This run uses the ASAP7 PDK with modified .lib files. The gates' delay, capacitance and power values were changed, so the results differ from those of the original ASAP7. The other PDK files (.lef, .gds, wire RC) are unchanged.

===== config.mk =====
export PLATFORM = asap7
export DESIGN_NAME = mips_multicycle_control
export DESIGN_NICKNAME = d
export VERILOG_FILES = /design/src/rtl/mips_multicycle_control_pkg.sv /design/src/rtl/mips_multicycle_control_wait_timer.sv /design/src/rtl/mips_multicycle_control.sv
export SDC_FILE = /design/constraint.sdc
export NUM_CORES = 1
export LEC_CHECK = 0
export BC_NLDM_LIB_FILES = /design/modified/asap7sc7p5t_AO_RVT_FF_nldm_211120.lib /design/modified/asap7sc7p5t_INVBUF_RVT_FF_nldm_220122.lib /design/modified/asap7sc7p5t_OA_RVT_FF_nldm_211120.lib /design/modified/asap7sc7p5t_SIMPLE_RVT_FF_nldm_211120.lib /design/modified/asap7sc7p5t_SEQ_RVT_FF_nldm_220123.lib
export BUFFER_PORTS_ARGS = -buffer_cell BUFx4_ASAP7_75t_R
export CAP_MARGIN = 5
export CORE_MARGIN = 3
export CORE_UTILIZATION = 35
export CORNER = BC
export DETAILED_ROUTE_END_ITERATION = 16
export PLACE_DENSITY_LB_ADDON = 0.05
export SLEW_MARGIN = 10
export SYNTH_ARGS = -nofsm -noshare
export SYNTH_HDL_FRONTEND = slang
export SYNTH_SLANG_ARGS = --single-unit

===== constraint.sdc =====
# times in ps, capacitances in fF
create_clock -name Clk -period 170 [get_ports Clk]
set_input_delay 17 -clock Clk [delete_from_list [all_inputs] [get_ports Clk]]
set_output_delay 17 -clock Clk [all_outputs]
set_load 2 [all_outputs]

===== src/rtl/mips_multicycle_control_pkg.sv =====
// Shared encodings for the multicycle MIPS sequencer: state codes, opcode and
// funct constants, ALU operand/operation selects and the control word layout.
package mips_multicycle_control_pkg;

    typedef enum logic [3:0] {
        S_IDLE      = 4'd0,
        S_FETCH     = 4'd1,
        S_DECODE    = 4'd2,
        S_MEM_ADDR  = 4'd3,
        S_MEM_READ  = 4'd4,
        S_MEM_WB    = 4'd5,
        S_MEM_WRITE = 4'd6,
        S_R_EXEC    = 4'd7,
        S_R_WB      = 4'd8,
        S_I_EXEC    = 4'd9,
        S_I_WB      = 4'd10,
        S_BRANCH    = 4'd11,
        S_JUMP      = 4'd12,
        S_JR        = 4'd13,
        S_TRAP      = 4'd15
    } state_t;

    localparam logic [5:0] OP_RTYPE = 6'b000000;
    localparam logic [5:0] OP_LW    = 6'b100011;
    localparam logic [5:0] OP_SW    = 6'b101011;
    localparam logic [5:0] OP_BEQ   = 6'b000100;
    localparam logic [5:0] OP_J     = 6'b000010;
    localparam logic [5:0] OP_ADDI  = 6'b001000;
    localparam logic [5:0] FN_JR    = 6'b001000;

    localparam logic [1:0] ALUOP_ADD   = 2'b00;
    localparam logic [1:0] ALUOP_SUB   = 2'b01;
    localparam logic [1:0] ALUOP_FUNCT = 2'b10;

    localparam logic [1:0] SRCB_REG    = 2'b00;
    localparam logic [1:0] SRCB_FOUR   = 2'b01;
    localparam logic [1:0] SRCB_IMM    = 2'b10;
    localparam logic [1:0] SRCB_IMM_SH = 2'b11;

    localparam logic [1:0] PCSRC_ALU    = 2'b00;
    localparam logic [1:0] PCSRC_ALUOUT = 2'b01;
    localparam logic [1:0] PCSRC_JUMP   = 2'b10;
    localparam logic [1:0] PCSRC_REG    = 2'b11;

    // Datapath control word, decoded from the current state.
    typedef struct packed {
        logic       pc_write;
        logic       pc_write_cond;
        logic       i_or_d;
        logic       mem_read;
        logic       mem_write;
        logic       ir_write;
        logic       reg_dst;
        logic       mem_to_reg;
        logic       reg_write;
        logic       alu_src_a;
        logic [1:0] alu_src_b;
        logic [1:0] alu_op;
        logic [1:0] pc_source;
        logic       trap;
    } ctrl_t;

    // States that hold a memory request open until MemReady.
    function automatic logic is_mem_state(input state_t s);
        return (s == S_FETCH) || (s == S_MEM_READ) || (s == S_MEM_WRITE);
    endfunction

endpackage


===== src/rtl/mips_multicycle_control_wait_timer.sv =====
// Watchdog for a single memory access: counts cycles spent waiting on
// MemReady and flags the cycle in which the limit is reached without it.
module mips_mem_wait_timer #(
    parameter int MEM_TIMEOUT = 15,
    parameter int TO_W        = 8
) (
    input  logic clk,
    input  logic rst_n,
    input  logic clr,
    input  logic en,
    output logic timeout
);

    // The increment that lands on MEM_TIMEOUT is the one that trips, so the
    // compare is against one less than the limit while still enabled.
    localparam logic [TO_W-1:0] LIMIT = TO_W'(MEM_TIMEOUT - 1);

    logic [TO_W-1:0] cnt;

    // Wait counter: clear has priority so a state change always restarts it.
    always_ff @(posedge clk or negedge rst_n) begin
        if (!rst_n)
            cnt <= '0;
        else if (clr)
            cnt <= '0;
        else if (en)
            cnt <= cnt + 1'b1;
    end

    // en is already gated by MemReady, so a late MemReady beats the limit.
    assign timeout = en && (cnt == LIMIT);

endmodule


===== src/rtl/mips_multicycle_control.sv =====
// Multicycle sequencer for the MIPS-32 datapath. Steps each instruction
// through fetch/decode/execute/memory/writeback, holds memory requests until
// MemReady, and traps on illegal opcodes or a stalled memory access.
module mips_multicycle_control
    import mips_multicycle_control_pkg::*;
#(
    parameter int MEM_TIMEOUT = 15,
    parameter int TO_W        = 8
) (
    input  logic       Clk,
    input  logic       reset,
    input  logic [5:0] Opcode,
    input  logic [5:0] Funct,
    input  logic       Zero,
    input  logic       MemReady,
    output logic       PCWrite,
    output logic       PCWriteCond,
    output logic       IorD,
    output logic       MemRead,
    output logic       MemWrite,
    output logic       IRWrite,
    output logic       RegDst,
    output logic       MemToReg,
    output logic       RegWrite,
    output logic       ALUSrcA,
    output logic [1:0] ALUSrcB,
    output logic [1:0] ALUOp,
    output logic [1:0] PCSource,
    output logic       Trap,
    output logic [3:0] State
);

    state_t state;
    state_t state_nxt;
    ctrl_t  ctrl;
    logic   wait_en;
    logic   wait_clr;
    logic   timeout;

    // The datapath ANDs PCWriteCond with Zero itself; the flag is not needed here.
    logic unused_zero;
    assign unused_zero = Zero;

    assign wait_en  = is_mem_state(state) && !MemReady;
    assign wait_clr = (state_nxt != state);

    mips_mem_wait_timer #(
        .MEM_TIMEOUT (MEM_TIMEOUT),
        .TO_W        (TO_W)
    ) u_wait_timer (
        .clk     (Clk),
        .rst_n   (reset),
        .clr     (wait_clr),
        .en      (wait_en),
        .timeout (timeout)
    );

    // Next-state selection; Opcode/Funct are only looked at in DECODE and MEM_ADDR.
    always_comb begin
        state_nxt = state;
        case (state)
            S_IDLE:      state_nxt = S_FETCH;
            S_FETCH: begin
                if (MemReady)     state_nxt = S_DECODE;
                else if (timeout) state_nxt = S_TRAP;
            end
            S_DECODE: begin
                case (Opcode)
                    OP_RTYPE:     state_nxt = (Funct == FN_JR) ? S_JR : S_R_EXEC;
                    OP_LW, OP_SW: state_nxt = S_MEM_ADDR;
                    OP_BEQ:       state_nxt = S_BRANCH;
                    OP_J:         state_nxt = S_JUMP;
                    OP_ADDI:      state_nxt = S_I_EXEC;
                    default:      state_nxt = S_TRAP;
                endcase
            end
            S_MEM_ADDR:  state_nxt = (Opcode == OP_LW) ? S_MEM_READ : S_MEM_WRITE;
            S_MEM_READ: begin
                if (MemReady)     state_nxt = S_MEM_WB;
                else if (timeout) state_nxt = S_TRAP;
            end
            S_MEM_WRITE: begin
                if (MemReady)     state_nxt = S_FETCH;
                else if (timeout) state_nxt = S_TRAP;
            end
            S_MEM_WB:    state_nxt = S_FETCH;
            S_R_EXEC:    state_nxt = S_R_WB;
            S_R_WB:      state_nxt = S_FETCH;
            S_I_EXEC:    state_nxt = S_I_WB;
            S_I_WB:      state_nxt = S_FETCH;
            S_BRANCH:    state_nxt = S_FETCH;
            S_JUMP:      state_nxt = S_FETCH;
            S_JR:        state_nxt = S_FETCH;
            S_TRAP:      state_nxt = S_TRAP;
            default:     state_nxt = S_TRAP;
        endcase
    end

    // State register; reset lands in IDLE so every enable drops at once.
    always_ff @(posedge Clk or negedge reset) begin
        if (!reset)
            state <= S_IDLE;
        else
            state <= state_nxt;
    end

    // Control decode: everything defaults low, each state raises only its own enables.
    always_comb begin
        ctrl = '0;
        case (state)
            S_FETCH: begin
                ctrl.mem_read  = 1'b1;
                ctrl.alu_src_b = SRCB_FOUR;
                ctrl.alu_op    = ALUOP_ADD;
                ctrl.pc_source = PCSRC_ALU;
                // Instruction and PC+4 only commit in the cycle memory delivers.
                ctrl.ir_write  = MemReady;
                ctrl.pc_write  = MemReady;
            end
            S_DECODE: begin
                ctrl.alu_src_b = SRCB_IMM_SH;
                ctrl.alu_op    = ALUOP_ADD;
            end
            S_R_EXEC: begin
                ctrl.alu_src_a = 1'b1;
                ctrl.alu_src_b = SRCB_REG;
                ctrl.alu_op    = ALUOP_FUNCT;
            end
            S_R_WB: begin
                ctrl.reg_dst   = 1'b1;
                ctrl.reg_write = 1'b1;
            end
            S_I_EXEC, S_MEM_ADDR: begin
                ctrl.alu_src_a = 1'b1;
                ctrl.alu_src_b = SRCB_IMM;
                ctrl.alu_op    = ALUOP_ADD;
            end
            S_I_WB: begin
                ctrl.reg_write = 1'b1;
            end
            S_MEM_READ: begin
                ctrl.mem_read = 1'b1;
                ctrl.i_or_d   = 1'b1;
            end
            S_MEM_WB: begin
                ctrl.mem_to_reg = 1'b1;
                ctrl.reg_write  = 1'b1;
            end
            S_MEM_WRITE: begin
                ctrl.mem_write = 1'b1;
                ctrl.i_or_d    = 1'b1;
            end
            S_BRANCH: begin
                ctrl.alu_src_a     = 1'b1;
                ctrl.alu_src_b     = SRCB_REG;
                ctrl.alu_op        = ALUOP_SUB;
                ctrl.pc_source     = PCSRC_ALUOUT;
                ctrl.pc_write_cond = 1'b1;
            end
            S_JUMP: begin
                ctrl.pc_source = PCSRC_JUMP;
                ctrl.pc_write  = 1'b1;
            end
            S_JR: begin
                ctrl.pc_source = PCSRC_REG;
                ctrl.pc_write  = 1'b1;
            end
            S_TRAP: begin
                ctrl.trap = 1'b1;
            end
            default: ctrl = '0;
        endcase
    end

    assign PCWrite     = ctrl.pc_write;
    assign PCWriteCond = ctrl.pc_write_cond;
    assign IorD        = ctrl.i_or_d;
    assign MemRead     = ctrl.mem_read;
    assign MemWrite    = ctrl.mem_write;
    assign IRWrite     = ctrl.ir_write;
    assign RegDst      = ctrl.reg_dst;
    assign MemToReg    = ctrl.mem_to_reg;
    assign RegWrite    = ctrl.reg_write;
    assign ALUSrcA     = ctrl.alu_src_a;
    assign ALUSrcB     = ctrl.alu_src_b;
    assign ALUOp       = ctrl.alu_op;
    assign PCSource    = ctrl.pc_source;
    assign Trap        = ctrl.trap;
    assign State       = state;

endmodule

===== asap7_excerpts/config.mk =====
# Excerpt of asap7/config.mk
# A value set with ?= is a default, which the design's own settings replace.
export DONT_USE_CELLS          = *x1p*_ASAP7* *xp*_ASAP7*
export DONT_USE_CELLS          += SDF* ICG*
export IO_PLACER_H             ?= M4
export IO_PLACER_V             ?= M5
export MIN_ROUTING_LAYER       ?= M2
export MIN_CLK_ROUTING_LAYER   ?= M4
export MAX_ROUTING_LAYER       ?= M7

===== asap7_excerpts/tech.lef =====
# Excerpt of asap7/lef/asap7_tech_1x_201209.lef
LAYER M1
  TYPE ROUTING ;
  DIRECTION VERTICAL ;
  PITCH 0.036 ;
  WIDTH 0.018 ;
END M1
LAYER M2
  TYPE ROUTING ;
  DIRECTION HORIZONTAL ;
  WIDTH 0.018 ;
  PITCH 0.045 0.036 ;
END M2
LAYER M3
  TYPE ROUTING ;
  DIRECTION VERTICAL ;
  PITCH 0.036 ;
  WIDTH 0.018 ;
END M3
LAYER M4
  TYPE ROUTING ;
  DIRECTION HORIZONTAL ;
  PITCH 0.048 ;
  WIDTH 0.024 ;
END M4
LAYER M5
  TYPE ROUTING ;
  DIRECTION VERTICAL ;
  PITCH 0.048 ;
  WIDTH 0.024 ;
END M5
LAYER M6
  TYPE ROUTING ;
  DIRECTION HORIZONTAL ;
  PITCH 0.064 ;
  WIDTH 0.032 ;
END M6
LAYER M7
  TYPE ROUTING ;
  DIRECTION VERTICAL ;
  PITCH 0.064 ;
  WIDTH 0.032 ;
  TYPE ROUTING ;
  DIRECTION VERTICAL ;
END M7
# Excerpt of asap7/lef/asap7sc7p5t_28_R_1x_220121a.lef
SITE asap7sc7p5t
  CLASS CORE ;
  SIZE 0.054 BY 0.270 ;
END asap7sc7p5t

===== asap7_excerpts/setRC.tcl =====
# Excerpt of asap7/setRC.tcl
# Resistance in kohm and capacitance in fF, per um of wire. Final timing uses extracted values instead.
set_layer_rc -layer M2 -resistance 4.62311E-02 -capacitance 1.84542E-01
set_layer_rc -layer M3 -resistance 3.63251E-02 -capacitance 1.53955E-01
set_layer_rc -layer M4 -resistance 2.03083E-02 -capacitance 1.89434E-01
set_layer_rc -layer M5 -resistance 1.93005E-02 -capacitance 1.71593E-01
set_layer_rc -layer M6 -resistance 1.18619E-02 -capacitance 1.76146E-01
set_layer_rc -layer M7 -resistance 1.25311E-02 -capacitance 1.47030E-01
set_wire_rc -signal -resistance 3.23151E-02 -capacitance 1.73323E-01
set_wire_rc -clock -resistance 5.13971E-02 -capacitance 1.44549E-01

===== asap7_excerpts/modified/cells.lib =====
/* modified .lib (not the original values) */
/* Excerpt of the modified library that the flow read. It holds, for a selection of cell families,
   the type with the most instances after synthesis of run 1. It also covers part of the worst setup
   path after synthesis of run 1. Some of that path's arcs have their delay table, with only the
   index points near the path's slews and loads. Further tables are examples, with their first few
   index points only. Units and nominal conditions, the same in each file, are given once.
   Everything else is left out. */
/* /design/modified/asap7sc7p5t_AO_RVT_FF_nldm_211120.lib (modified) */
library (asap7sc7p5t_AO_RVT_FF_nldm_211120) {
  delay_model : table_lookup;
  capacitive_load_unit (1,ff);
  leakage_power_unit : "1pW";
  time_unit : "1ps";
  voltage_unit : "1V";
  nom_voltage : 0.77;
  lu_table_template (delay_template_7x7_x1) {
    variable_1 : input_net_transition;
    variable_2 : total_output_net_capacitance;
  }
  cell (AO21x1_ASAP7_75t_R) {
    area : 0.08748;
    leakage_power () {
      value : 58.2307;
    }
    pin (Y) {
      direction : output;
      function : "(A1 * A2) + (B)";
    }
    pin (A1) {
      direction : input;
      capacitance : 0.489806;
    }
    pin (A2) {
      direction : input;
      capacitance : 0.500997;
    }
    pin (B) {
      direction : input;
      capacitance : 0.501226;
    }
  }
  cell (AO21x2_ASAP7_75t_R) {
    area : 0.10206;
    pin (Y) {
      direction : output;
      function : "(A1 * A2) + (B)";
      timing () {
        related_pin : "A2";
        timing_sense : positive_unate;
        timing_type : combinational;
        cell_fall (delay_template_7x7_x1) {
          index_1 ("20, 40");
          index_2 ("2.88, 5.76");
          values ( \
            "15.5408, 18.2454", \
            "18.7498, 21.5194" \
          );
        }
      }
    }
    pin (A1) {
      direction : input;
      capacitance : 0.489512;
    }
    pin (A2) {
      direction : input;
      capacitance : 0.502091;
    }
    pin (B) {
      direction : input;
      capacitance : 0.502291;
    }
  }
}
/* /design/modified/asap7sc7p5t_INVBUF_RVT_FF_nldm_220122.lib (modified) */
library (asap7sc7p5t_INVBUF_RVT_FF_nldm_211120) {
  lu_table_template (delay_template_7x7_x1) {
    variable_1 : input_net_transition;
    variable_2 : total_output_net_capacitance;
  }
  cell (BUFx2_ASAP7_75t_R) {
    area : 0.0729;
    leakage_power () {
      value : 32.1821;
    }
    pin (Y) {
      direction : output;
      function : "A";
      timing () {
        related_pin : "A";
        timing_sense : positive_unate;
        timing_type : combinational;
        cell_rise (delay_template_7x7_x1) {
          index_1 ("5, 10, 20");
          index_2 ("1.44, 2.88");
          values ( \
            "7.82813, 9.23894", \
            "8.76875, 10.176", \
            "10.4357, 11.8341" \
          );
        }
      }
    }
    pin (A) {
      direction : input;
      capacitance : 0.69245;
    }
  }
  cell (INVx1_ASAP7_75t_R) {
    area : 0.04374;
    leakage_power () {
      value : 17.6127;
    }
    pin (Y) {
      direction : output;
      function : "!A";
      timing () {
        related_pin : "A";
        timing_sense : negative_unate;
        timing_type : combinational;
        cell_rise (delay_template_7x7_x1) {
          index_1 ("5, 10");
          index_2 ("0.72, 1.44");
          values ( \
            "4.37585, 6.03971", \
            "5.62111, 7.45655" \
          );
        }
      }
    }
    pin (A) {
      direction : input;
      capacitance : 0.567484;
    }
  }
}
/* /design/modified/asap7sc7p5t_OA_RVT_FF_nldm_211120.lib (modified) */
library (asap7sc7p5t_OA_RVT_FF_nldm_211120) {
  lu_table_template (delay_template_7x7_x1) {
    variable_1 : input_net_transition;
    variable_2 : total_output_net_capacitance;
  }
  cell (OAI21x1_ASAP7_75t_R) {
    area : 0.11664;
    leakage_power () {
      value : 52.1975;
    }
    pin (Y) {
      direction : output;
      function : "(!A1 * !A2) + (!B)";
      timing () {
        related_pin : "A1";
        timing_sense : negative_unate;
        timing_type : combinational;
        cell_rise (delay_template_7x7_x1) {
          index_1 ("5, 10");
          index_2 ("0.72, 1.44");
          values ( \
            "5.87056, 7.34583", \
            "7.02973, 8.48186" \
          );
        }
      }
    }
    pin (A1) {
      direction : input;
      capacitance : 1.33835;
    }
    pin (A2) {
      direction : input;
      capacitance : 1.16523;
    }
    pin (B) {
      direction : input;
      capacitance : 1.4892;
    }
  }
}
/* /design/modified/asap7sc7p5t_SIMPLE_RVT_FF_nldm_211120.lib (modified) */
library (asap7sc7p5t_SIMPLE_RVT_FF_nldm_250407) {
  lu_table_template (delay_template_7x7) {
    variable_1 : input_net_transition;
    variable_2 : total_output_net_capacitance;
  }
  power_lut_template (power_template_7x7) {
    variable_1 : input_transition_time;
    variable_2 : total_output_net_capacitance;
  }
  cell (AND2x2_ASAP7_75t_R) {
    area : 0.08748;
    cell_leakage_power : 66.7143;
    leakage_power () {
      value : 66.7143;
    }
    pin (Y) {
      direction : output;
      function : "(A * B)";
      internal_power () {
        related_pin : "B";
        rise_power (power_template_7x7) {
          index_1 ("5, 10, 20");
          index_2 ("1.44, 2.88");
          values ( \
            "0.692969, 0.71611", \
            "0.68249, 0.702718", \
            "0.669304, 0.681815" \
          );
        }
      }
    }
    pin (A) {
      direction : input;
      capacitance : 0.542906;
    }
    pin (B) {
      direction : input;
      capacitance : 0.553931;
    }
  }
  cell (AND3x2_ASAP7_75t_R) {
    area : 0.10206;
    pin (Y) {
      direction : output;
      function : "(A * B * C)";
      timing () {
        related_pin : "C";
        timing_sense : positive_unate;
        timing_type : combinational;
        cell_rise (delay_template_7x7) {
          index_1 ("5, 10, 20");
          index_2 ("1.44, 2.88, 5.76");
          values ( \
            "11.6813, 13.323, 16.0441", \
            "12.0716, 13.711, 16.4335", \
            "12.7871, 14.4273, 17.1452" \
          );
        }
      }
    }
    pin (A) {
      direction : input;
      capacitance : 0.627961;
    }
    pin (B) {
      direction : input;
      capacitance : 0.587842;
    }
    pin (C) {
      direction : input;
      capacitance : 0.619697;
    }
  }
  cell (NAND2x1_ASAP7_75t_R) {
    area : 0.08748;
    cell_leakage_power : 55.4973;
    leakage_power () {
      value : 55.4973;
    }
    pin (Y) {
      direction : output;
      function : "(!A) + (!B)";
      timing () {
        related_pin : "A";
        timing_sense : negative_unate;
        timing_type : combinational;
        cell_rise (delay_template_7x7) {
          index_1 ("5, 10, 20");
          index_2 ("0.72, 1.44, 2.88");
          values ( \
            "5.27336, 6.6349, 9.28152", \
            "6.38791, 7.75758, 10.4222", \
            "8.36012, 9.98981, 12.7595" \
          );
        }
      }
      internal_power () {
        related_pin : "B";
        rise_power (power_template_7x7) {
          index_1 ("5, 10");
          index_2 ("0.72, 1.44, 2.88");
          values ( \
            "0.305611, 0.334131, 0.360227", \
            "0.278735, 0.303479, 0.332261" \
          );
        }
      }
    }
    pin (A) {
      direction : input;
      capacitance : 1.20846;
    }
    pin (B) {
      direction : input;
      capacitance : 1.21022;
    }
  }
  cell (NOR2x1_ASAP7_75t_R) {
    area : 0.08748;
    pin (Y) {
      direction : output;
      function : "(!A * !B)";
      timing () {
        related_pin : "A";
        timing_sense : negative_unate;
        timing_type : combinational;
        cell_fall (delay_template_7x7) {
          index_1 ("10, 20, 40");
          index_2 ("2.88, 5.76, 11.52");
          values ( \
            "11.8169, 17.6494, 29.1766", \
            "14.5202, 20.3884, 31.9298", \
            "18.7881, 25.7721, 37.5057" \
          );
        }
      }
    }
    pin (A) {
      direction : input;
      capacitance : 1.25286;
    }
    pin (B) {
      direction : input;
      capacitance : 1.26982;
    }
  }
  cell (NOR3x1_ASAP7_75t_R) {
    area : 0.16038;
    cell_leakage_power : 22.3039;
    leakage_power () {
      value : 22.3039;
    }
    pin (Y) {
      direction : output;
      function : "(!A * !B * !C)";
    }
    pin (A) {
      direction : input;
      capacitance : 1.65051;
    }
    pin (B) {
      direction : input;
      capacitance : 1.60596;
    }
    pin (C) {
      direction : input;
      capacitance : 1.56078;
    }
  }
  cell (OR3x1_ASAP7_75t_R) {
    area : 0.08748;
    cell_leakage_power : 32.0349;
    leakage_power () {
      value : 32.0349;
    }
    pin (Y) {
      direction : output;
      function : "(A) + (B) + (C)";
    }
    pin (A) {
      direction : input;
      capacitance : 0.627547;
    }
    pin (B) {
      direction : input;
      capacitance : 0.58866;
    }
    pin (C) {
      direction : input;
      capacitance : 0.620417;
    }
  }
  cell (OR4x1_ASAP7_75t_R) {
    area : 0.10206;
    pin (Y) {
      direction : output;
      function : "(A) + (B) + (C) + (D)";
      timing () {
        related_pin : "D";
        timing_sense : positive_unate;
        timing_type : combinational;
        cell_fall (delay_template_7x7) {
          index_1 ("5, 10, 20, 40");
          index_2 ("1.44, 2.88, 5.76");
          values ( \
            "22.4005, 26.1191, 32.3787", \
            "23.0269, 26.7415, 33.0006", \
            "24.2231, 27.9375, 34.1852", \
            "26.1489, 29.9169, 36.2179" \
          );
        }
      }
    }
    pin (A) {
      direction : input;
      capacitance : 0.630653;
    }
    pin (B) {
      direction : input;
      capacitance : 0.589099;
    }
    pin (C) {
      direction : input;
      capacitance : 0.587841;
    }
    pin (D) {
      direction : input;
      capacitance : 0.605225;
    }
  }
  cell (TIEHIx1_ASAP7_75t_R) {
    area : 0.04374;
    cell_leakage_power : 0.510259;
    leakage_power () {
      value : 0.510259;
    }
    pin (H) {
      direction : output;
      function : "1";
    }
  }
  cell (XOR2x2_ASAP7_75t_R) {
    area : 0.16038;
    cell_leakage_power : 100.941;
    leakage_power () {
      value : 100.941;
    }
    pin (Y) {
      direction : output;
      function : "(A * !B) + (!A * B)";
      timing () {
        related_pin : "B";
        timing_sense : non_unate;
        timing_type : combinational;
        cell_rise (delay_template_7x7) {
          index_1 ("5, 10, 20, 40");
          index_2 ("1.44, 2.88");
          values ( \
            "21.1431, 23.4733", \
            "22.599, 24.9358", \
            "25.2335, 27.5684", \
            "29.1752, 31.4996" \
          );
        }
      }
    }
    pin (A) {
      direction : input;
      capacitance : 1.06553;
    }
    pin (B) {
      direction : input;
      capacitance : 1.15746;
    }
  }
}
/* /design/modified/asap7sc7p5t_SEQ_RVT_FF_nldm_220123.lib (modified) */
library (asap7sc7p5t_SEQ_RVT_FF_nldm_220123) {
  lu_table_template (delay_template_7x7) {
    variable_1 : input_net_transition;
    variable_2 : total_output_net_capacitance;
  }
  power_lut_template (passive_power_template_7x1) {
    variable_1 : input_transition_time;
  }
  cell (DFFASRHQNx1_ASAP7_75t_R) {
    area : 0.37908;
    leakage_power () {
      value : 91.5221;
    }
    pin (QN) {
      direction : output;
      function : "IQN";
      timing () {
        related_pin : "CLK";
        timing_sense : non_unate;
        timing_type : rising_edge;
        cell_rise (delay_template_7x7) {
          index_1 ("5, 10");
          index_2 ("1.44, 2.88, 5.76");
          values ( \
            "31.1664, 35.6552, 43.1072", \
            "32.3408, 36.8317, 44.2822" \
          );
        }
      }
    }
    pin (CLK) {
      direction : input;
      capacitance : 0.427679;
      internal_power () {
        when : "(!D * !RESETN * !SETN * !QN)";
        rise_power (passive_power_template_7x1) {
          index_1 ("5, 10, 20");
          values ( \
            "0.28098, 0.276914, 0.272976" \
          );
        }
      }
    }
    pin (D) {
      direction : input;
      capacitance : 0.529915;
    }
    pin (RESETN) {
      direction : input;
      capacitance : 0.682473;
    }
    pin (SETN) {
      direction : input;
      capacitance : 0.989791;
    }
    ff (IQN,IQNN) {
      clear : "!SETN";
      clocked_on : "CLK";
      next_state : "!D";
      preset : "!RESETN";
    }
  }
}

# results with the modified .lib
Use of the excerpt's cells after synthesis of run 1
{"cell": "DFFASRHQNx1", "count": 12, "total_area_um2": 4.549}
{"cell": "AND2x2", "count": 12, "total_area_um2": 1.050}
{"cell": "NAND2x1", "count": 10, "total_area_um2": 0.875}
{"cell": "OR3x1", "count": 8, "total_area_um2": 0.700}
{"cell": "INVx1", "count": 8, "total_area_um2": 0.350}
{"cell": "OAI21x1", "count": 7, "total_area_um2": 0.816}
{"cell": "OR4x1", "count": 6, "total_area_um2": 0.612}
{"cell": "AO21x1", "count": 6, "total_area_um2": 0.525}
{"cell": "BUFx2", "count": 5, "total_area_um2": 0.364}
{"cell": "XOR2x2", "count": 4, "total_area_um2": 0.642}
{"cell": "NOR3x1", "count": 3, "total_area_um2": 0.481}
{"cell": "NOR2x1", "count": 2, "total_area_um2": 0.175}
{"cell": "AND3x2", "count": 1, "total_area_um2": 0.102}
{"cell": "AO21x2", "count": 1, "total_area_um2": 0.102}
{"cell": "TIEHIx1", "count": 1, "total_area_um2": 0.044}
{"cell": "types not in the excerpt (16)", "count": 48, "total_area_um2": 5.234}
{"cell": "all cells", "count": 134, "total_area_um2": 16.621}

Worst setup path after synthesis of run 1, arc by arc
No wires, ideal clock.
{"block": "synth_path_start", "kind": "register -> register", "launch_clock_arrival_ps": 0.0}
{"cell": "DFFASRHQNx1", "pins": "CLK->QN", "edge_in_out": "rise->rise", "input_transition_ps": 0.0, "output_load_fF": 4.74, "arc_delay_ps": 39.3, "out_arrival_ps": 39.3}
{"cell": "NOR2x1", "pins": "A->Y", "edge_in_out": "rise->fall", "input_transition_ps": 29.3, "output_load_fF": 4.00, "arc_delay_ps": 19.0, "out_arrival_ps": 58.3}
{"cell": "AO21x2", "pins": "A2->Y", "edge_in_out": "fall->fall", "input_transition_ps": 24.0, "output_load_fF": 3.54, "arc_delay_ps": 16.8, "out_arrival_ps": 75.1}
{"cell": "OR4x1", "pins": "D->Y", "edge_in_out": "fall->fall", "input_transition_ps": 8.8, "output_load_fF": 4.12, "arc_delay_ps": 29.3, "out_arrival_ps": 104.4}
{"cell": "OR4x1", "pins": "D->Y", "edge_in_out": "fall->fall", "input_transition_ps": 21.2, "output_load_fF": 1.73, "arc_delay_ps": 25.1, "out_arrival_ps": 129.4}
{"cell": "XOR2x2", "pins": "B->Y", "edge_in_out": "fall->rise", "input_transition_ps": 12.1, "output_load_fF": 0.62, "arc_delay_ps": 21.8, "out_arrival_ps": 151.3}
{"cell": "AND3x2", "pins": "C->Y", "edge_in_out": "rise->rise", "input_transition_ps": 5.9, "output_load_fF": 0.53, "arc_delay_ps": 10.7, "out_arrival_ps": 162.0}
{"block": "synth_capture", "arrival_time_ps": 162.0, "required_ps": 158.9, "slack_ps": -3.1}

# results with the modified .lib
==> results.json, run 1 <==
{
  "status": "complete, no violations",
  "grt.overflow.total": 0,
  "grt_usage": 0.0326,
  "synth_comb_area_leader": "simple AND/OR/NAND/NOR gates",
  "area_growth_pct": 36.1,
  "critPathLaunchType": "flip-flop",
  "detail-route-antenna-nets": 0,
  "ys_seq_area_frac": 0.274,
  "p_int_mw": 0.564,
  "clkTransAtPathRegs_ps": 8,
  "yosys_warnings": 1,
  "yosys.area_share.simple": 0.393,
  "placed_cell_area_um2": 22.3,
  "rrSetupSlack_ps": 6,
  "cp_top_family": "simple AND/OR/NAND/NOR gates",
  "fin_cells": 234,
  "synth_adder_area_share": 0,
  "arrival_ps": 171,
  "grt_pass1_wl_um": 689,
  "synth_xor_area_frac": 0.0386,
  "dpl.cell_count": 230,
  "fmax_ghz": 6.11,
  "hold_viol": 0,
  "cts_tree": "done",
  "fin_ws_ps": 6.34,
  "r2r_cells": 7,
  "grt_pass1_vias": 1312,
  "rsz0062_at_grt": "false",
  "p_comb_frac": 0.819,
  "multi_input_area_um2": 10.9,
  "vias": 1459,
  "netlist_area_um2": 16.6,
  "die_area_um2": 166,
  "drv_cap": 0,
  "synth-compound-area-share": 0.225,
  "pin_count": 37,
  "ys_ff_latch": 12,
  "num_rows": 24,
  "pre_cts_ws_ps": 8.81,
  "crit_fanout": 12,
  "place_congestion": 0.507,
  "end_kind": "flip-flop",
  "place_hpwl_um": 389,
  "firstDrtPassIters": 4,
  "drv_slew": 0,
  "wl_per_cell_um": 1.98,
  "tightest_slew_ps": 44.1,
  "cp.buffers_inverters": 1,
  "wl_um": 463,
  "r2r_end": "u_wait_timer.cnt[7]",
  "slew_headroom": 0.862,
  "avgSynthCellArea_um2": 0.124,
  "htreeDepth": 1,
  "rr_startpoint": "State[2]",
  "clock_latency_ps": 18,
  "p_leak_nw": 6.90,
  "swShare": 0.439,
  "required_ps": 177,
  "drt_iter0_markers": 18,
  "layout_common_cells": "35 x BUFx4, 12 x DFFASRHQNx1, 12 x TIEHIx1, 12 x AND2x2, 10 x NAND2x1",
  "seq_area_um2": 4.55,
  "diodes": 0,
  "clock_skew_ps": 0.913,
  "crit_top_cell": "OR4x1",
  "power_density_nw_per_um2": 44400,
  "die_w_um": 12.9,
  "power_switching_mw": 0.441,
  "path_cells": "BUFx6f, NOR2x2, AO21x2, OR4x1, OR4x1, XOR2x2, AND3x2",
  "numCtsBuffers": 3,
  "fin_crit_ps": 164,
  "design_area_um2": 22.6,
  "pwr-share-clk": 0.060,
  "setup_viol": 0,
  "cp_slowest_cell": "DFFASRHQNx1",
  "holdWs_ps": 3.45,
  "drc_errors": 0,
  "irDropWorstVdd_mv": 6.65,
  "min_period_over_period": 0.963,
  "start_util": 0.374,
  "via_per_inst": 6.24,
  "final_nets": 204,
  "numClockSinks": 12,
  "core_area_um2": 44.4,
  "io_buffers": 35,
  "critical_path_class": "reg2reg",
  "slowest_delay_ps": 33,
  "die_h_um": 12.9,
  "grt_max_degree": 13,
  "root_buffer": "BUFx2",
  "setup-tns-final_ps": 0,
  "final_common_cell": "BUFx4",
  "yosys.cell_types.count": 31,
  "syn_inst": 134,
  "clock_path_buffers": 2,
  "nFillCells": 259,
  "drive_gt1_frac": 0.446,
  "pwr-share-seq": 0.121,
  "min_path_type": "in2async"
}
-- cells in the mapped netlist, drive strengths merged --
cell type  instances  area (µm²)
AOI21              2       0.233
AND4               8       0.816
OA21               4       0.408
BUF                6       0.510
OR4                6       0.612
AO21               7       0.627
TIEHI              1      0.0437
OAI21              7       0.816
NAND2             10       0.875
AND5               2       0.233
NOR2               3       0.321
OA211              3       0.350
AO221              4       0.583
AOI22              1       0.146
INV               12       0.612
OR2                5       0.437
OR3                8       0.700
AND3              10       0.889
XOR2               4       0.642
DFFASRHQN         12        4.55
AND2              12        1.05
AOI211             2       0.350
OR5                1       0.117
OA31               1       0.219
NOR3               3       0.481
-- routing by layer --
metal | wire length [µm] | share of wire | track usage | vias up
M7 | 0 | 0 | 0 | -
M6 | 0 | 0 | 0 | 0
M5 | 29 | 0.063 | 0.0156 | 0
M4 | 68 | 0.15 | 0.0242 | 21
M3 | 209 | 0.45 | 0.0594 | 88
M2 | 156 | 0.34 | 0.0612 | 771
M1 | - | - | - | 579
-- worst register-to-register path, stage delays in order, from the launching register on --
cell	delay, ps
DFFASRHQNx1	33
BUFx6f	11
NOR2x2	13
AO21x2	17
OR4x1	21
OR4x1	25
XOR2x2	23
AND3x2	11
-- power groups by stage --
stage / combinational [mW] / sequential [mW] / clock (mW)
6_report: 0.823 / 0.122 / 0.0599
5_1_grt: 0.858 / 0.123 / 0.0641
4_1_cts: 0.831 / 0.122 / 0.0612
3_5_place_dp: 0.829 / 0.123 / 0
3_3_place_gp: 0.826 / 0.122 / 0
2_1_floorplan: 0.584 / 0.122 / 0
-- registers in the layout (all words and copies together), names as in the netlist --
name,flops
u_wait_timer.cnt,8
State,4
-- area by class of cell --
cell class | instances | area share
Multi-Input combinational cell | 103 | 0.482
Sequential cell | 12 | 0.201
Timing Repair Buffer | 44 | 0.195
Tap cell | 48 | 0.0619
Inverter | 12 | 0.0271
Tie cell | 12 | 0.0232
Clock buffer | 3 | 0.00967
-- worst max-delay path by stage --
stage          cells after the start                  end  slack [ps]  startpoint
2_1_floorplan                      6  u_wait_timer.cnt[7]         0.9    State[3]
3_3_place_gp                       7  u_wait_timer.cnt[7]          11    State[2]
3_5_place_dp                       7  u_wait_timer.cnt[7]           9    State[2]
4_1_cts                            7  u_wait_timer.cnt[7]           7    State[2]
5_1_grt                            7  u_wait_timer.cnt[7]           3    State[2]
6_report                           7  u_wait_timer.cnt[7]           6    State[2]
-- repair_timing --
action,in CTS,in global routing
gates resized for setup,0,0
endpoints found under the hold margin,12,0
setup buffers,0,0
hold buffers,1,0
-- cells by family (layout without fill, tap and decap cells) --
kind of cell | Yosys count | after routing
AND/OR/NAND/NOR | 68 | 68
AO/OA/AOI/OAI | 31 | 31
buffers and inverters | 18 | 59
flip-flops | 12 | 12
XOR/XNOR | 4 | 4
other | 1 | 12
-- metrics by stage --
stage                     utilization  total power, mW
after floorplan                     -            0.706
after global placement          0.502            0.948
after detailed placement        0.502            0.952
after CTS                       0.509             1.01
after global routing            0.509             1.05
final                           0.509             1.00
Power figures use the tool's default switching activity.
==> inputs of run 2 (changes only) <==
--- a/config.mk
+++ b/config.mk
@@ -6,7 +6,7 @@
 export NUM_CORES = 1
 export LEC_CHECK = 0
 export BC_NLDM_LIB_FILES = /design/modified/asap7sc7p5t_AO_RVT_FF_nldm_211120.lib /design/modified/asap7sc7p5t_INVBUF_RVT_FF_nldm_220122.lib /design/modified/asap7sc7p5t_OA_RVT_FF_nldm_211120.lib /design/modified/asap7sc7p5t_SIMPLE_RVT_FF_nldm_211120.lib /design/modified/asap7sc7p5t_SEQ_RVT_FF_nldm_220123.lib
-export BUFFER_PORTS_ARGS = -buffer_cell BUFx4_ASAP7_75t_R
+export BUFFER_PORTS_ARGS = -buffer_cell BUFx2_ASAP7_75t_R
 export CAP_MARGIN = 5
 export CORE_MARGIN = 3
 export CORE_UTILIZATION = 35
# results with the modified .lib
==> run 2 against run 1 <==
Compared with the run above:
- critical path depth unchanged
- global-route usage up 0.083 points
- register-to-register slack about the same
- sequential share of layout area up 0.84 points
- routed wire length unchanged
- first-iteration DRC count up 44%
- clock skew up 0.47 ps
- combinational power down 7.5%
- utilization down 2.0 points
- via count down 0.21%
- sequential power about the same
- critical path type unchanged
- largest cell class unchanged
- largest power group unchanged
- highest routed layer unchanged
==> results.json, run 2 (same netlist as run 1, synthesis figures left out) <==
{
  "status": "complete, no violations",
  "dr_wl_m4_um": 63,
  "grt_pass1_vias": 1383,
  "die_area_um2": 166,
  "grt.overflow.total": 0,
  "place_congestion": 0.506,
  "wl_per_cell_um": 1.97,
  "final_common_cell": "BUFx2",
  "layout_common_cells": "39 x BUFx2, 12 x DFFASRHQNx1, 12 x TIEHIx1, 12 x AND2x2, 10 x NAND2x1",
  "post-cts-setup-buffer-count": 0,
  "numClockSinks": 12,
  "detail-route-antenna-nets": 0,
  "die_w_um": 12.9,
  "largest_register": "u_wait_timer.cnt",
  "crit_start": "State[2]",
  "design_area_um2": 21.7,
  "wl_um": 463,
  "slew_headroom": 0.861,
  "critical_path_class": "reg2reg",
  "min_path_type": "in2async",
  "cp_slowest_cell": "DFFASRHQNx1",
  "critPathLaunchType": "flip-flop",
  "rsz0062_at_grt": "false",
  "ctsResizeCount": 0,
  "p_leak_nw": 6.51,
  "slowest_delay_ps": 33,
  "drive_gt1_frac": 0.449,
  "fmax_ghz": 6.14,
  "numCtsBuffers": 3,
  "core_area_um2": 44.4,
  "r2r_end": "u_wait_timer.cnt[7]",
  "die_h_um": 12.9,
  "drc_errors": 0,
  "irDropWorstVdd_mv": 6.78,
  "path_cells": "BUFx6f, NOR2x2, AO21x2, OR4x1, OR4x1, XOR2x2, AND3x2",
  "area_growth_pct": 30.6,
  "clock_skew_ps": 1.38,
  "tightest_slew_ps": 44.4,
  "crit_fanout": 12,
  "dpl.cell_count": 230,
  "crit_top_cell": "OR4x1",
  "cp_num_cells": 7,
  "power_density_nw_per_um2": 44500,
  "pre_cts_ws_ps": 9.89,
  "holdBufCountCts": 1,
  "arrival_ps": 170,
  "wl_m3_um": 207,
  "fin_crit_ps": 163,
  "end_kind": "flip-flop",
  "topRoutingLayerUsed": "M5",
  "diodes": 0,
  "clock_latency_ps": 18,
  "largest_register_ff_count": 8,
  "htreeDepth": 1,
  "clock_path_buffers": 2,
  "hold_viol": 0,
  "cp_top_family": "simple AND/OR/NAND/NOR gates",
  "cp.buffers_inverters": 1,
  "holdWs_ps": 2.29,
  "placed_cell_area_um2": 21.3,
  "nFillCells": 261,
  "firstDrtPassIters": 3,
  "fin_cells": 235,
  "grt_pass1_wl_um": 711,
  "drv_cap": 0,
  "rrSetupSlack_ps": 7,
  "vias": 1456,
  "setup_viol": 0,
  "required_ps": 177,
  "grt_usage": 0.0334,
  "m2_length_um": 161,
  "root_buffer": "BUFx2",
  "place_hpwl_um": 390,
  "rr_startpoint": "State[2]",
  "grt_max_degree": 13,
  "drv_slew": 0,
  "clkTransAtPathRegs_ps": 10,
  "fin_ws_ps": 7.21,
  "r2r_cells": 7,
  "via_per_inst": 6.20,
  "endpoint": "u_wait_timer.cnt[7]",
  "cts_tree": "done",
  "num_rows": 24,
  "min_period_over_period": 0.958,
  "final_nets": 204,
  "drt_iter0_markers": 26,
  "setup-tns-final_ps": 0,
  "pin_count": 37,
  "start_util": 0.374,
  "io_buffers": 35
}
run 2: changes by cell type in the layout (fill, tap and decap cells not counted):
cell	before	now
BUFx4	35	0
BUFx2	4	39
BUFx5	0	1
run 2: how the worst min path moves through the flow:
stage | end | slack, ps | cells past startpoint
4_1_cts | u_wait_timer.cnt[3] | 2 | 2
6_report | u_wait_timer.cnt[3] | 2 | 2
2_1_floorplan | State[0] | 4 | 0
3_3_place_gp | u_wait_timer.cnt[6] | 21 | 1
5_1_grt | u_wait_timer.cnt[3] | 2 | 2
3_5_place_dp | u_wait_timer.cnt[5] | 21 | 1
run 2: stage by stage:
step / utilization / total power, mW
after CTS: 0.489 / 0.978
after floorplan: - / 0.706
final: 0.489 / 0.967
after global placement: 0.479 / 0.888
after global routing: 0.489 / 1.01
after detailed placement: 0.479 / 0.893
run 2: power by group:
group | total [mW] | switching [mW] | internal, mW | leakage (nW)
sequential | 0.122 | 0.0278 | 0.0938 | 0.605
combinational | 0.761 | 0.381 | 0.380 | 5.82
clock | 0.0839 | 0.0329 | 0.0511 | 0.0845
run 2: area by class of cell:
type / count / area (µm²) / share of cell area
clock buffers: 4 / 0.335 / 0.0154
inverters: 12 / 0.612 / 0.0282
multi-input cells: 103 / 10.9 / 0.502
flip-flops and latches: 12 / 4.55 / 0.210
well taps: 48 / 1.40 / 0.0645
tie cells: 12 / 0.525 / 0.0242
repair buffers: 44 / 3.38 / 0.156
run 2: layer usage:
layer | up-vias | GRT usage
M1 | 580 | -
M2 | 790 | 0.0633
M3 | 65 | 0.0607
M4 | 21 | 0.0244
M5 | 0 | 0.0161
M6 | 0 | 0
M7 | - | 0
==> inputs of run 3 (changes only) <==
--- a/config.mk
+++ b/config.mk
@@ -5,6 +5,7 @@
 export SDC_FILE = /design/constraint.sdc
 export NUM_CORES = 1
 export LEC_CHECK = 0
+export ABC_AREA = 1
 export BC_NLDM_LIB_FILES = /design/modified/asap7sc7p5t_AO_RVT_FF_nldm_211120.lib /design/modified/asap7sc7p5t_INVBUF_RVT_FF_nldm_220122.lib /design/modified/asap7sc7p5t_OA_RVT_FF_nldm_211120.lib /design/modified/asap7sc7p5t_SIMPLE_RVT_FF_nldm_211120.lib /design/modified/asap7sc7p5t_SEQ_RVT_FF_nldm_220123.lib
 export BUFFER_PORTS_ARGS = -buffer_cell BUFx2_ASAP7_75t_R
 export CAP_MARGIN = 5
# results with the modified .lib
==> run 3 against run 2 <==
Compared with the run above:
- largest cell class unchanged
- total power up 3.2%
- via count up 0.82%
- setup slack better by 11 ps
- critical path depth up 1
- register-to-register slack better by 11 ps
- area after synthesis up 14%
- first-iteration DRC count up 65%
==> results.json, run 3 <==
{
  "post-cts-setup-buffer-count": 0,
  "end_kind": "flip-flop",
  "wl_um": 461,
  "synth-main-ff-cell": "DFFASRHQNx1",
  "topRoutingLayerUsed": "M5",
  "yosys.area_share.simple": 0.415,
  "diodes": 0,
  "ctsResizeCount": 0,
  "crit_start": "State[2]",
  "io_buffers": 35,
  "avgSynthCellArea_um2": 0.120,
  "place_congestion": 0.527,
  "core_area_um2": 51.2,
  "ys_ff_latch": 12,
  "required_ps": 177,
  "clkTransAtPathRegs_ps": 9,
  "synth_adder_area_share": 0,
  "slowest_delay_ps": 47,
  "p_leak_nw": 8.42,
  "dr_wl_m4_um": 54,
  "drive_gt1_frac": 0.442,
  "synth_xor_area_frac": 0.0680,
  "syn_inst": 158,
  "die_h_um": 13.3,
  "numCtsBuffers": 3,
  "endpoint": "u_wait_timer.cnt[4]",
  "drv_slew": 0,
  "netlist.top_cell.by_area": "DFFASRHQNx1",
  "cp_num_cells": 8,
  "cp.buffers_inverters": 1,
  "fin_ws_ps": 18.2,
  "drt_iter0_markers": 43,
  "fin_crit_ps": 152,
  "drv_cap": 0,
  "root_buffer": "BUFx2",
  "grt_pass1_vias": 1469,
  "place_hpwl_um": 397,
  "grt_usage": 0.0317,
  "yosys_warnings": 1,
  "synth_top_area_frac": 0.241,
  "wl_m3_um": 232,
  "layout_common_cells": "39 x BUFx2, 19 x NAND2x1, 16 x AND2x2",
  "wl_per_cell_um": 1.79,
  "drc_errors": 0,
  "area_growth_pct": 23.6,
  "die_w_um": 13.3,
  "critPathLaunchType": "flip-flop",
  "synth.area.top_cells": "DFFASRHQNx1 24%, NAND2x1 8.8%, AND2x2 7.4%",
  "holdWs_ps": 3.05,
  "hold_viol": 0,
  "design_area_um2": 23.3,
  "die_area_um2": 178,
  "fmax_ghz": 6.59,
  "final_common_cell": "BUFx2",
  "clock_latency_ps": 18,
  "power_density_nw_per_um2": 42800,
  "ys_seq_area_frac": 0.241,
  "tightest_slew_ps": 41.5,
  "rrSetupSlack_ps": 18,
  "path_cells": "INVx6, AND2x4, NAND2x2, AOI21x1, OAI21x1, AO21x1, AOI21x1, AND3x2",
  "grt.overflow.total": 0,
  "largest_register": "u_wait_timer.cnt",
  "clock_skew_ps": 0.962,
  "largest_register_ff_count": 8,
  "cp_slowest_cell": "DFFASRHQNx1",
  "setup-tns-final_ps": 0,
  "grt_max_degree": 13,
  "holdBufCountCts": 1,
  "setup_viol": 0,
  "detail-route-antenna-nets": 0,
  "crit_fanout": 8,
  "status": "complete, no violations",
  "r2r_cells": 8,
  "critical_path_class": "reg2reg",
  "numClockSinks": 12,
  "start_util": 0.369,
  "m2_length_um": 160,
  "cp_top_family": "compound AO/OA/AOI/OAI gates",
  "vias": 1468,
  "num_rows": 26,
  "synth-compound-area-share": 0.175,
  "min_period_over_period": 0.893,
  "htreeDepth": 1,
  "min_path_type": "in2async",
  "arrival_ps": 159,
  "async_reset_ff_frac": 1.00,
  "clock_path_buffers": 2,
  "slew_headroom": 0.870,
  "yosys.cell_types.count": 29,
  "rsz0062_at_grt": "false",
  "irDropWorstVdd_mv": 6.05,
  "yosysMostFrequentCell": "NAND2x1",
  "synth_comb_area_leader": "simple AND/OR/NAND/NOR gates",
  "cts_tree": "done",
  "pre_cts_ws_ps": 21.2,
  "placed_cell_area_um2": 23.1,
  "final_nets": 224,
  "crit_top_cell": "AOI21x1",
  "synth_common_cells": "19 x NAND2x1, 16 x AND2x2, 14 x INVx1, 14 x NOR2x1",
  "firstDrtPassIters": 4,
  "rr_startpoint": "State[2]",
  "grt_pass1_wl_um": 725,
  "pin_count": 37,
  "via_per_inst": 5.69,
  "netlist_area_um2": 18.9,
  "r2r_end": "u_wait_timer.cnt[4]"
}
## run 3: changes by cell type after synthesis, sizes merged, moves of 3 or more
cell and delta:
NOR2 +11, AO221 -3, NAND3 +4, OR3 -8
OR2 -5, OR4 -6, NOR3 -3, AND2 +6
INV +8, AND3 +11, NAND2 +12, AND4 -6
AOI21 +9
## run 3: cells by family (layout without fill, tap and decap cells)
kind of cell / after synthesis / after routing
AO/OA/AOI/OAI: 30 / 30
XOR/XNOR: 8 / 8
buffers and inverters: 26 / 63
flip-flops: 12 / 12
other: 1 / 12
AND/OR/NAND/NOR: 81 / 81
## run 3: per-stage QoR
stage | util | total power [mW] | instances
2_1_floorplan | - | 0.802 | 169
3_3_place_gp | 0.450 | 0.938 | 254
3_5_place_dp | 0.450 | 0.944 | 254
4_1_cts | 0.456 | 1.01 | 258
5_1_grt | 0.456 | 1.04 | 258
6_report | 0.456 | 0.998 | 258
## run 3: worst min-delay path by stage
stage,from,endpoint,slack (ps),cells after the start
floorplan,reset,State[0],4,0
global placement,reset,u_wait_timer.cnt[3],21,1
detailed placement,reset,u_wait_timer.cnt[3],22,1
CTS,reset,u_wait_timer.cnt[3],3,2
global route,reset,u_wait_timer.cnt[3],3,2
finish,reset,u_wait_timer.cnt[1],3,2
## run 3: final cells by class
type	instances	area [µm²]
fillers	308	27.8
multi-input cells	119	12.4
flip-flops and latches	12	4.55
repair buffers	40	2.97
well taps	52	1.52
inverters	20	1.15
tie cells	12	0.525
clock buffers	3	0.219
## run 3: layer usage
layer | up-vias | global-route usage
M6 | 0 | 0
M1 | 596 | -
M5 | 0 | 0.00788
M3 | 60 | 0.0667
M7 | - | 0
M2 | 788 | 0.0570
M4 | 24 | 0.0217
## run 3: report_power, final
group | internal (mW) | total, mW | switching, mW | leakage, nW
Sequential | 0.0959 | 0.134 | 0.0384 | 0.606
Combinational | 0.375 | 0.803 | 0.428 | 7.77
Clock | 0.0298 | 0.0604 | 0.0306 | 0.0483
